===== config.mk =====
export PLATFORM = asap7
export DESIGN_NAME = display_timing_signed
export DESIGN_NICKNAME = d
export VERILOG_FILES = /design/src/rtl/display_timing_signed.sv
export SDC_FILE = /design/constraint.sdc
export NUM_CORES = 1
export LEC_CHECK = 0
export BUFFER_PORTS_ARGS = -buffer_cell BUFx2_ASAP7_75t_R
export CAP_MARGIN = 30
export CORE_AREA = 1 1 10.7 10.9
export CORNER = BC
export DETAILED_ROUTE_END_ITERATION = 16
export DIE_AREA = 0 0 11.7 11.9
export PLACE_DENSITY = 0.79
export SLEW_MARGIN = 10
export SYNTH_ARGS = -nofsm -noshare
export SYNTH_HDL_FRONTEND = slang
export SYNTH_SLANG_ARGS = --single-unit

===== constraint.sdc =====
# times in ps, capacitances in fF
create_clock -name video_clk_pix -period 530 [get_ports video_clk_pix]
set_clock_uncertainty 5 [all_clocks]
set_input_delay 79.5 -clock video_clk_pix [delete_from_list [all_inputs] [get_ports video_clk_pix]]
set_output_delay 79.5 -clock video_clk_pix [all_outputs]
set_load 0.5 [all_outputs]

===== src/rtl/display_timing_signed.sv =====
// display_timing_signed
//   Pixel-clock display timing generator with signed screen coordinates.
//   Coordinates are negative during blanking and reach (0,0) on the first
//   active pixel. All flags are registered from the next counter state, so
//   they describe the sx/sy present in the same cycle. A PIPE_DLY-stage
//   delay line re-times hsync/vsync/de for downstream pipeline latency.
//
// Ports
//   video_clk_pix  in   pixel clock
//   video_rst_n    in   asynchronous active-low reset
//   sx, sy         out  signed horizontal / vertical position (CORDW)
//   hsync, vsync   out  syncs at H_POL / V_POL polarity
//   de             out  data enable (sx >= 0 and sy >= 0)
//   frame_start    out  one-cycle strobe at (H_STA, V_STA)
//   line_start     out  one-cycle strobe at sx == H_STA
//   hsync_dly, vsync_dly, de_dly  out  delayed by PIPE_DLY cycles
//   frame_cnt      out  completed-frame counter (FRAMEW, wraps)
module display_timing_signed #(
  parameter int CORDW    = 16,
  parameter int H_RES    = 640,
  parameter int H_FP     = 16,
  parameter int H_SYNC   = 96,
  parameter int H_BP     = 48,
  parameter int V_RES    = 480,
  parameter int V_FP     = 10,
  parameter int V_SYNC   = 2,
  parameter int V_BP     = 33,
  parameter bit H_POL    = 1'b0,
  parameter bit V_POL    = 1'b0,
  parameter int PIPE_DLY = 1,
  parameter int FRAMEW   = 16
) (
  input  logic                    video_clk_pix,
  input  logic                    video_rst_n,
  output logic signed [CORDW-1:0] sx,
  output logic signed [CORDW-1:0] sy,
  output logic                    hsync,
  output logic                    vsync,
  output logic                    de,
  output logic                    frame_start,
  output logic                    line_start,
  output logic                    hsync_dly,
  output logic                    vsync_dly,
  output logic                    de_dly,
  output logic [FRAMEW-1:0]       frame_cnt
);

  localparam logic signed [CORDW-1:0] H_STA  = CORDW'(-(H_FP + H_SYNC + H_BP));
  localparam logic signed [CORDW-1:0] HS_STA = CORDW'(-(H_SYNC + H_BP));
  localparam logic signed [CORDW-1:0] HS_END = CORDW'(-H_BP - 1);
  localparam logic signed [CORDW-1:0] HA_END = CORDW'(H_RES - 1);
  localparam logic signed [CORDW-1:0] V_STA  = CORDW'(-(V_FP + V_SYNC + V_BP));
  localparam logic signed [CORDW-1:0] VS_STA = CORDW'(-(V_SYNC + V_BP));
  localparam logic signed [CORDW-1:0] VS_END = CORDW'(-V_BP - 1);
  localparam logic signed [CORDW-1:0] VA_END = CORDW'(V_RES - 1);
  localparam logic signed [CORDW-1:0] ONE    = CORDW'(1);

  logic signed [CORDW-1:0] sx_q, sx_d, sy_q, sy_d;
  logic                    hs_q, hs_d, vs_q, vs_d, de_q, de_d;
  logic                    ls_q, ls_d, fs_q, fs_d;
  logic [FRAMEW-1:0]       fcnt_q, fcnt_d;

  always_comb begin
    sx_d = sx_q + ONE;
    sy_d = sy_q;
    if (sx_q == HA_END) begin
      sx_d = H_STA;
      sy_d = (sy_q == VA_END) ? V_STA : sy_q + ONE;
    end
    // Flags are evaluated on the next state so they line up with sx/sy.
    hs_d   = ((sx_d >= HS_STA) && (sx_d <= HS_END)) ? H_POL : ~H_POL;
    vs_d   = ((sy_d >= VS_STA) && (sy_d <= VS_END)) ? V_POL : ~V_POL;
    de_d   = !sx_d[CORDW-1] && !sy_d[CORDW-1];
    ls_d   = (sx_d == H_STA);
    fs_d   = ls_d && (sy_d == V_STA);
    fcnt_d = fs_d ? fcnt_q + FRAMEW'(1) : fcnt_q;
  end

  always_ff @(posedge video_clk_pix or negedge video_rst_n) begin
    if (!video_rst_n) begin
      sx_q   <= H_STA;
      sy_q   <= V_STA;
      hs_q   <= ~H_POL;
      vs_q   <= ~V_POL;
      de_q   <= 1'b0;
      ls_q   <= 1'b0;
      fs_q   <= 1'b0;
      fcnt_q <= '0;
    end else begin
      sx_q   <= sx_d;
      sy_q   <= sy_d;
      hs_q   <= hs_d;
      vs_q   <= vs_d;
      de_q   <= de_d;
      ls_q   <= ls_d;
      fs_q   <= fs_d;
      fcnt_q <= fcnt_d;
    end
  end

  assign sx          = sx_q;
  assign sy          = sy_q;
  assign hsync       = hs_q;
  assign vsync       = vs_q;
  assign de          = de_q;
  assign line_start  = ls_q;
  assign frame_start = fs_q;
  assign frame_cnt   = fcnt_q;

  generate
    if (PIPE_DLY == 0) begin : g_nodly
      assign hsync_dly = hs_q;
      assign vsync_dly = vs_q;
      assign de_dly    = de_q;
    end else begin : g_dly
      logic [PIPE_DLY-1:0] hs_pipe_q, vs_pipe_q, de_pipe_q;

      always_ff @(posedge video_clk_pix or negedge video_rst_n) begin
        if (!video_rst_n) begin
          hs_pipe_q <= {PIPE_DLY{~H_POL}};
          vs_pipe_q <= {PIPE_DLY{~V_POL}};
          de_pipe_q <= '0;
        end else begin
          hs_pipe_q[0] <= hs_q;
          vs_pipe_q[0] <= vs_q;
          de_pipe_q[0] <= de_q;
          for (int i = 1; i < PIPE_DLY; i++) begin
            hs_pipe_q[i] <= hs_pipe_q[i-1];
            vs_pipe_q[i] <= vs_pipe_q[i-1];
            de_pipe_q[i] <= de_pipe_q[i-1];
          end
        end
      end

      assign hsync_dly = hs_pipe_q[PIPE_DLY-1];
      assign vsync_dly = vs_pipe_q[PIPE_DLY-1];
      assign de_dly    = de_pipe_q[PIPE_DLY-1];
    end
  endgenerate

endmodule


=== Word-level counts from Yosys, hierarchy flattened ===
Cells that the tools add are included.

* Bits in registers: 56
* Output and inout port bits: 56

* $add $sub $neg: 3
* Order comparisons: 4
* Eq/ne operators: 4
* Multiplexer cells: 5
* Reduce and logical (&&, ||, !) cells: 6

{| class="wikitable"
|+ Operator list
! operator !! count
|-
| two-way mux 16 bit || 3
|-
| adder 16 x 2 -> 16 bit (second input constant) || 2
|-
| less-or-equal comparator 16 x 7 -> 1 bit (second input constant) || 2
|-
| adder 16 x 1 -> 16 bit (second input constant) || 1
|-
| == test 16 x 10 -> 1 bit (second input constant) || 1
|-
| == test 16 x 11 -> 1 bit (second input constant) || 1
|-
| == test 16 x 7 -> 1 bit (second input constant) || 1
|-
| == test 16 x 9 -> 1 bit (second input constant) || 1
|-
| greater-or-equal comparator 16 x 7 -> 1 bit (second input constant) || 1
|-
| greater-or-equal comparator 16 x 9 -> 1 bit (second input constant) || 1
|-
| logical AND 1 bit || 4
|-
| logical NOT 1 bit || 2
|-
| two-way mux 1 bit || 2
|}

=== Depth between registers and ports, before layout ===
Gate-level depths: netlist (run 1).

* Depth in word-level cells: 6
* Mapped depth: 12
* Depth with buffers taken out: 9

=== Worst setup path after synthesis (run 1) ===
OpenSTA, ideal clock, no wires.

* Path type: flip-flop to flip-flop
* Start: reg sx_q[0], in the netlist sx[0]
* End: reg fcnt_q[4], in the netlist frame_cnt[4]
* Library setup time: 15.4 ps
* Arrival: 331.5 ps
* Data required time: 509.6 ps
* Slack: 178.1 ps
* Cell stages (with the launch flop): 13
* Period minus slack after synthesis: 351.9 ps
* Path through: DFFASRHQNx1 -> OR5x1 -> BUFx3 -> OR5x1 -> BUFx6f -> BUFx12f -> OR3x1 -> AOI22x1 -> AND5x1 -> AND4x1 -> BUFx6f -> AND3x1 -> XNOR2x1

* Word-level cells in the longest chain between the ends: 4
* Elaborated cells between the ends (all ways): 7
* Those cells by class: add/sub (1); eq/ne (3); mux (2); reduce/logical (1)

{| class="wikitable"
|+ RTL lines
! item !! line !! text
|-
| start, declared || 58 || <nowiki>logic signed [CORDW-1:0] sx_q, sx_d, sy_q, sy_d;</nowiki>
|-
| start signal, assigned || 81 || <nowiki>sx_q <= H_STA;</nowiki>
|-
| start signal, assigned || 90 || <nowiki>sx_q <= sx_d;</nowiki>
|-
| adder 16 x 2 -> 16 bit or == test 16 x 11 -> 1 bit (tied branches) || 64, 66 ||
|-
| two-way mux 16 bit || 66 || <nowiki>if (sx_q == HA_END) begin</nowiki>
|-
| == test 16 x 9 -> 1 bit or == test 16 x 7 -> 1 bit (tied branches) || 74, 75 ||
|-
| logical AND 1 bit * || 75 || <nowiki>fs_d = ls_d && (sy_d == V_STA);</nowiki>
|-
| net fs_d || 60 || <nowiki>logic ls_q, ls_d, fs_q, fs_d;</nowiki>
|-
| end signal, assigned || 97 || <nowiki>fcnt_q <= fcnt_d;</nowiki>
|-
| end, declared || 61 || <nowiki>logic [FRAMEW-1:0] fcnt_q, fcnt_d;</nowiki>
|}

Mark *: on every way through the listed nets, which the timed path passes. The rest lies on a longest branch.
A chain may end at the register's enable or synchronous reset.

=== Worst setup path in the final report (run 1) ===
* Start: reg sx_q[0], in the netlist sx[0]
* End: reg fcnt_q[4], in the netlist frame_cnt[4]

* Word-level cells in the longest chain between the ends: 4
* Elaborated cells between the ends (all ways): 7
* Those cells by class: add/sub (1); eq/ne (3); mux (2); reduce/logical (1)

{| class="wikitable"
|+ RTL lines
! item !! line
|-
| adder 16 x 2 -> 16 bit or == test 16 x 11 -> 1 bit (tied branches) || 64, 66
|-
| two-way mux 16 bit || 66
|-
| == test 16 x 9 -> 1 bit or == test 16 x 7 -> 1 bit (tied branches) || 74, 75
|-
| logical AND 1 bit * || 75
|}

Mark *: on every way between the ends. The rest lies on a longest branch, timed or not.

==> results.json, run 1 <==
{
  "yosysTopAreaCell": "DFFASRHQNx1",
  "area_growth_syn_to_layout_pct": 15.9,
  "peakVddDrop_v": 0.00150,
  "period_share": 0.825,
  "dieArea_sq_um": 139,
  "wl_per_cell_microns": 1.84,
  "fillers": 508,
  "wl_m4_microns": 113,
  "syn-cell-area_sq_um": 50.1,
  "drv_cap": 0,
  "setup_viol": 0,
  "cts_sinks": 56,
  "final_nets": 458,
  "worst_pin_slew_ps": 135,
  "die_x_microns": 11.7,
  "htree_levels": 2,
  "cts_root_buffer": "BUFx2",
  "finalMaxSlewViolations": 0,
  "vias": 3631,
  "cts_hold_buf": 0,
  "worstSetupStartpointType": "flop",
  "ctsLongestPathBuffers": 2,
  "row_count": 36,
  "port_buffers": 57,
  "pre_cts_ws_ps": 105,
  "grt_pass1_wl_microns": 1570,
  "power_mw": 0.182,
  "postLayoutSetupSlackWorst_ps": 92.8,
  "dp_hpwl_microns": 773,
  "synth_area_leaders": "DFFASRHQNx1 42%, XNOR2x2 7.4%, INVx1 6.0%",
  "hold_viol_final": 0,
  "yosysUniqueCellTypes": 33,
  "dr.pass1.iters": 4,
  "grt.overflow.total": 0,
  "clk_latency_ps": 45,
  "max_freq_mhz": 2290,
  "worstPathMaxFanout": 21,
  "grt.m2_usage": 0.189,
  "clk_pin_slew_ps": 35,
  "synth-warning-count": 1,
  "cp.arrival_ps": 461,
  "grt_max_degree": 57,
  "seq_area_frac_synth": 0.424,
  "num_io_pins": 58,
  "synthArstFlopShare": 1.00,
  "holdWs_ps": 25.3,
  "synth_top_area_frac": 0.424,
  "leakagePower_nw": 28.7,
  "maxSlewHeadroom": 0.578,
  "status": "completed",
  "grt_pass1_vias": 3365,
  "required_ps": 554,
  "layout_common_cells": "69 x INVx1, 62 x BUFx2, 56 x DFFASRHQNx1, 56 x TIEHIx1, 23 x XNOR2x2",
  "critPathCaptureType": "flop",
  "gp_congestion": 0.592,
  "pwr_density_cell_nw_per_um2": 3140,
  "syn_area_per_cell_sq_um": 0.141,
  "antennaDiodeCount": 0,
  "final_common_cell": "INVx1",
  "m3_usage": 0.186,
  "die_h_microns": 11.9,
  "drc": 0,
  "synth-main-ff-cell": "DFFASRHQNx1",
  "min_period_ps": 437,
  "drt_iter0_markers": 79,
  "cts_resized": 0,
  "ys_seq_elements": 56,
  "cts_tree": "built",
  "wl_m2_microns": 330,
  "post-cts-setup-buffers": 0,
  "rsz0062_at_grt": "false",
  "track_usage": 0.0860,
  "syn_inst": 356,
  "numCtsBuffers": 5,
  "hp-class": "flop to flop",
  "use_m4": 0.0226,
  "start_util": 0.533,
  "m3RoutedLength_microns": 494,
  "path_class": "flop to flop",
  "drt-total-wl_microns": 975,
  "layout-drive-gt1-share": 0.274,
  "fin_setup_tns_ps": 0,
  "top_usage_layer": "M2",
  "viasPerCell": 6.86,
  "core-area_sq_um": 94.0,
  "ant_nets": 0
}
-- Yosys cell counts, types with 5 or more instances --
master,count
DFFASRHQNx1,56
AND2x2,8
OA21x2,8
NOR3x1,5
INVx1,69
AOI211x1,5
AND4x1,10
XNOR2x2,23
AND5x1,14
OR4x1,15
OR2x2,9
AO21x1,8
NAND2x1,13
BUFx2,15
OAI21x1,9
OR5x1,13
OR3x1,20
AND3x1,12
NOR2x1,17
-- final timing paths --
| kind | start | endpoint | slack (ps) | cells after the start |
|---|---|---|---|---|
| min | hsync$_DFF_PN1_ | hsync_dly$_DFF_PN1_ | 25 | 1 |
| min in group asynchronous | video_rst_n | frame_cnt[3]$_DFFE_PN0P_ | 42 | 1 |
| max in group asynchronous | video_rst_n | sy[8]$_DFF_PN1_ | 396 | 2 |
| min reg2reg | hsync$_DFF_PN1_ | hsync_dly$_DFF_PN1_ | 25 | 1 |
| max reg2reg | sx[0]$_DFF_PN0_ | frame_cnt[4]$_DFFE_PN0P_ | 93 | 8 |
| max | sx[0]$_DFF_PN0_ | frame_cnt[4]$_DFFE_PN0P_ | 93 | 8 |
-- power breakdown --
group	internal [mW]	switching [mW]	leakage, nW
clock network	0.0312	0.0497	0.571
registers	0.0933	0	5.85
logic	0.00108	0.00691	22.2
total	0.126	0.0566	28.7
-- area by class of cell --
class / count / area [sq um] / share of cell area
tie cells: 56 / 2.45 / 0.0422
clock buffers: 7 / 0.714 / 0.0123
well taps: 72 / 2.10 / 0.0362
flip-flops and latches: 56 / 21.2 / 0.366
inverters: 69 / 3.02 / 0.0520
multi-input cells: 210 / 24.0 / 0.413
repair buffers: 58 / 4.48 / 0.0771
clock inverters: 1 / 0.0729 / 0.00126
-- state kept, by name, summed over array words and instances, names as in the netlist --
signal	flops
vsync	1
de	1
de_dly	1
hsync	1
sy	16
vsync_dly	1
line_start	1
frame_cnt	16
sx	16
hsync_dly	1
frame_start	1
-- cells by family (layout without fill, tap and decap cells) --
| kind of cell | Yosys count | after routing | share of synthesized area |
|---|---|---|---|
| other | 1 | 56 | 0.000873 |
| and+or+nand+nor | 139 | 139 | 0.280 |
| DFF | 56 | 56 | 0.424 |
| buffers and inverters | 89 | 135 | 0.0967 |
| AOI/OAI and AO/OA | 45 | 45 | 0.115 |
| xor gates and xnor gates | 26 | 26 | 0.0838 |
-- routing by layer --
layer  part of all wire  up-vias
M3                 0.51      248
M6                    0        0
M1                    -     1354
M5                0.038        0
M4                 0.12       42
M2                 0.34     1987
M7                    0        -
-- critical path: stages, from the launching register on --
cell         delay [ps]
DFFASRHQNx1          60
OR5x1                60
OR5x1                90
OR4x1                62
INVx1                19
OA211x2              24
AND4x1               45
AND3x1               31
XNOR2x1              17
-- metrics by stage --
stage | cell area [sq um] | std cells | utilization
2_1_floorplan | 52.5 | 411 | -
3_3_place_gp | 56.9 | 520 | 0.606
3_5_place_dp | 56.9 | 520 | 0.606
4_1_cts | 57.7 | 528 | 0.614
5_1_grt | 58.0 | 529 | 0.618
6_report | 58.0 | 529 | 0.618
Power figures use the tool's default switching activity.
==> run 2, diff against run 1 <==
==> constraint.sdc (replaced) <==
# times in ps, capacitances in fF
create_clock -name video_clk_pix -period 440 [get_ports video_clk_pix]
set_clock_uncertainty 5 [all_clocks]
set_input_delay 66 -clock video_clk_pix [delete_from_list [all_inputs] [get_ports video_clk_pix]]
set_output_delay 66 -clock video_clk_pix [all_outputs]
set_load 0.5 [all_outputs]
==> run 2 against run 1 <==
Effect of this change: global-route usage grew 0.20 points; cell area grew 1.0%; first-iteration DRC count grew 25%; critical path type unchanged; register-to-register slack lost 50 ps; non-clock buffer count grew 4; worst hold slack lost 16 ps; clock-buffer cell count shrank 1; largest cell class unchanged.
==> results.json, run 2 (synthesis gave the netlist of run 1 again) <==
{
  "status": "completed",
  "cts_sinks": 56,
  "final_nets": 462,
  "start_util": 0.533,
  "dr.pass1.iters": 3,
  "ant_nets": 0,
  "hold_viol_final": 0,
  "port_buffers": 57,
  "postLayoutSetupSlackWorst_ps": 42.5,
  "p_int_mw": 0.150,
  "layout-drive-gt1-share": 0.280,
  "htree_levels": 2,
  "cp.arrival_ps": 423,
  "drc": 0,
  "worstSetupStartpointType": "flop",
  "worstPathMaxFanout": 16,
  "final_common_cell": "INVx1",
  "antennaDiodeCount": 0,
  "core-area_sq_um": 94.0,
  "drv_cap": 0,
  "numCtsBuffers": 5,
  "die_h_microns": 11.9,
  "min_period_ps": 397,
  "fin_setup_tns_ps": 0,
  "pwr_density_cell_nw_per_um2": 3820,
  "fin_util": 0.624,
  "vias": 3702,
  "maxSlewHeadroom": 0.666,
  "worst_pin_slew_ps": 107,
  "drt_iter0_markers": 99,
  "viasPerCell": 6.95,
  "pre_cts_ws_ps": 56.1,
  "cts_tree": "built",
  "peakVddDrop_v": 0.00164,
  "clk_pin_slew_ps": 39,
  "critPathCaptureType": "flop",
  "wl_per_cell_microns": 1.88,
  "layout_common_cells": "69 x INVx1, 62 x BUFx2, 56 x DFFASRHQNx1, 56 x TIEHIx1, 23 x XNOR2x2",
  "die_x_microns": 11.7,
  "setup_viol": 0,
  "grt_max_degree": 57,
  "leakagePower_nw": 29.5,
  "drt-total-wl_microns": 1000,
  "final_area_sq_um": 58.6,
  "pwr-share-comb": 0.049,
  "dieArea_sq_um": 139,
  "clk_latency_ps": 45,
  "cts_hold_buf": 0,
  "r2r_cells": 8,
  "p_seq_frac": 0.502,
  "clockPowerShare": 0.450,
  "max_freq_mhz": 2520,
  "cts_resized": 0,
  "area_growth_syn_to_layout_pct": 17.1,
  "switchingPower_mw": 0.0735,
  "holdWs_ps": 9.19,
  "hp-class": "input pin to asynchronous set/reset pin",
  "path_class": "flop to flop",
  "switching_share": 0.328,
  "cts_root_buffer": "BUFx2",
  "ctsLongestPathBuffers": 2,
  "grt_pass1_wl_microns": 1600,
  "period_share": 0.903,
  "track_usage": 0.0880,
  "place_area_sq_um": 57.2,
  "dp_hpwl_microns": 768,
  "row_count": 36,
  "grt_pass1_vias": 3360,
  "post-cts-setup-buffers": 0,
  "num_io_pins": 58,
  "grt.overflow.total": 0,
  "required_ps": 466,
  "finalMaxSlewViolations": 0,
  "gp_congestion": 0.559,
  "rsz0062_at_grt": "false"
}
run 2: worst paths after layout:
check / startpoint / to / slack, ps
max: sx[0]$_DFF_PN0_ / frame_cnt[15]$_DFFE_PN0P_ / 43
min: video_rst_n / sx[2]$_DFF_PN0_ / 9
max reg2reg: sx[0]$_DFF_PN0_ / frame_cnt[15]$_DFFE_PN0P_ / 43
min reg2reg: hsync$_DFF_PN1_ / hsync_dly$_DFF_PN1_ / 23
max in group asynchronous: video_rst_n / sy[9]$_DFF_PN1_ / 334
min in group video_clk_pix: hsync$_DFF_PN1_ / hsync_dly$_DFF_PN1_ / 23
run 2: critical path, cell delays in order, from the launching register on:
cell         delay, ps
DFFASRHQNx1         60
OR5x1               40
OR5x1               75
OR4x1               59
INVx1               18
OA211x2             24
AND4x1              46
AND4x1              33
XNOR2x1             17
run 2: layout make-up:
| type | count | area, sq um |
|---|---|---|
| Fill cell | 518 | 35.3 |
| Multi-Input combinational cell | 210 | 24.0 |
| Sequential cell | 56 | 21.2 |
| Timing Repair Buffer | 62 | 5.06 |
| Inverter | 69 | 3.02 |
| Tie cell | 56 | 2.45 |
| Tap cell | 72 | 2.10 |
| Clock buffer | 6 | 0.598 |
| Clock inverter | 2 | 0.204 |
run 2: power by group through the flow:
| stage | logic, mW | registers [mW] | clock network (mW) |
|---|---|---|---|
| after global placement | 0.00821 | 0.116 | 0 |
| after floorplan | 0.00376 | 0.116 | 0 |
| after CTS | 0.00828 | 0.112 | 0.102 |
| after detailed placement | 0.00828 | 0.116 | 0 |
| after global routing | 0.0118 | 0.112 | 0.107 |
| final | 0.0109 | 0.112 | 0.101 |
run 2: routing by layer:
| layer | wire length [microns] | up-vias | GRT usage |
|---|---|---|---|
| M4 | 114 | 37 | 0.0234 |
| M1 | - | 1360 | - |
| M5 | 32 | 0 | 0.0189 |
| M3 | 516 | 262 | 0.185 |
| M6 | 0 | 0 | 0 |
| M2 | 338 | 2043 | 0.201 |
| M7 | 0 | - | 0 |
run 2: per-stage QoR:
step                      instances  total power, mW
after detailed placement        523            0.124
after floorplan                 411            0.120
final                           533            0.224
after global routing            533            0.231
after global placement          523            0.124
after CTS                       531            0.223
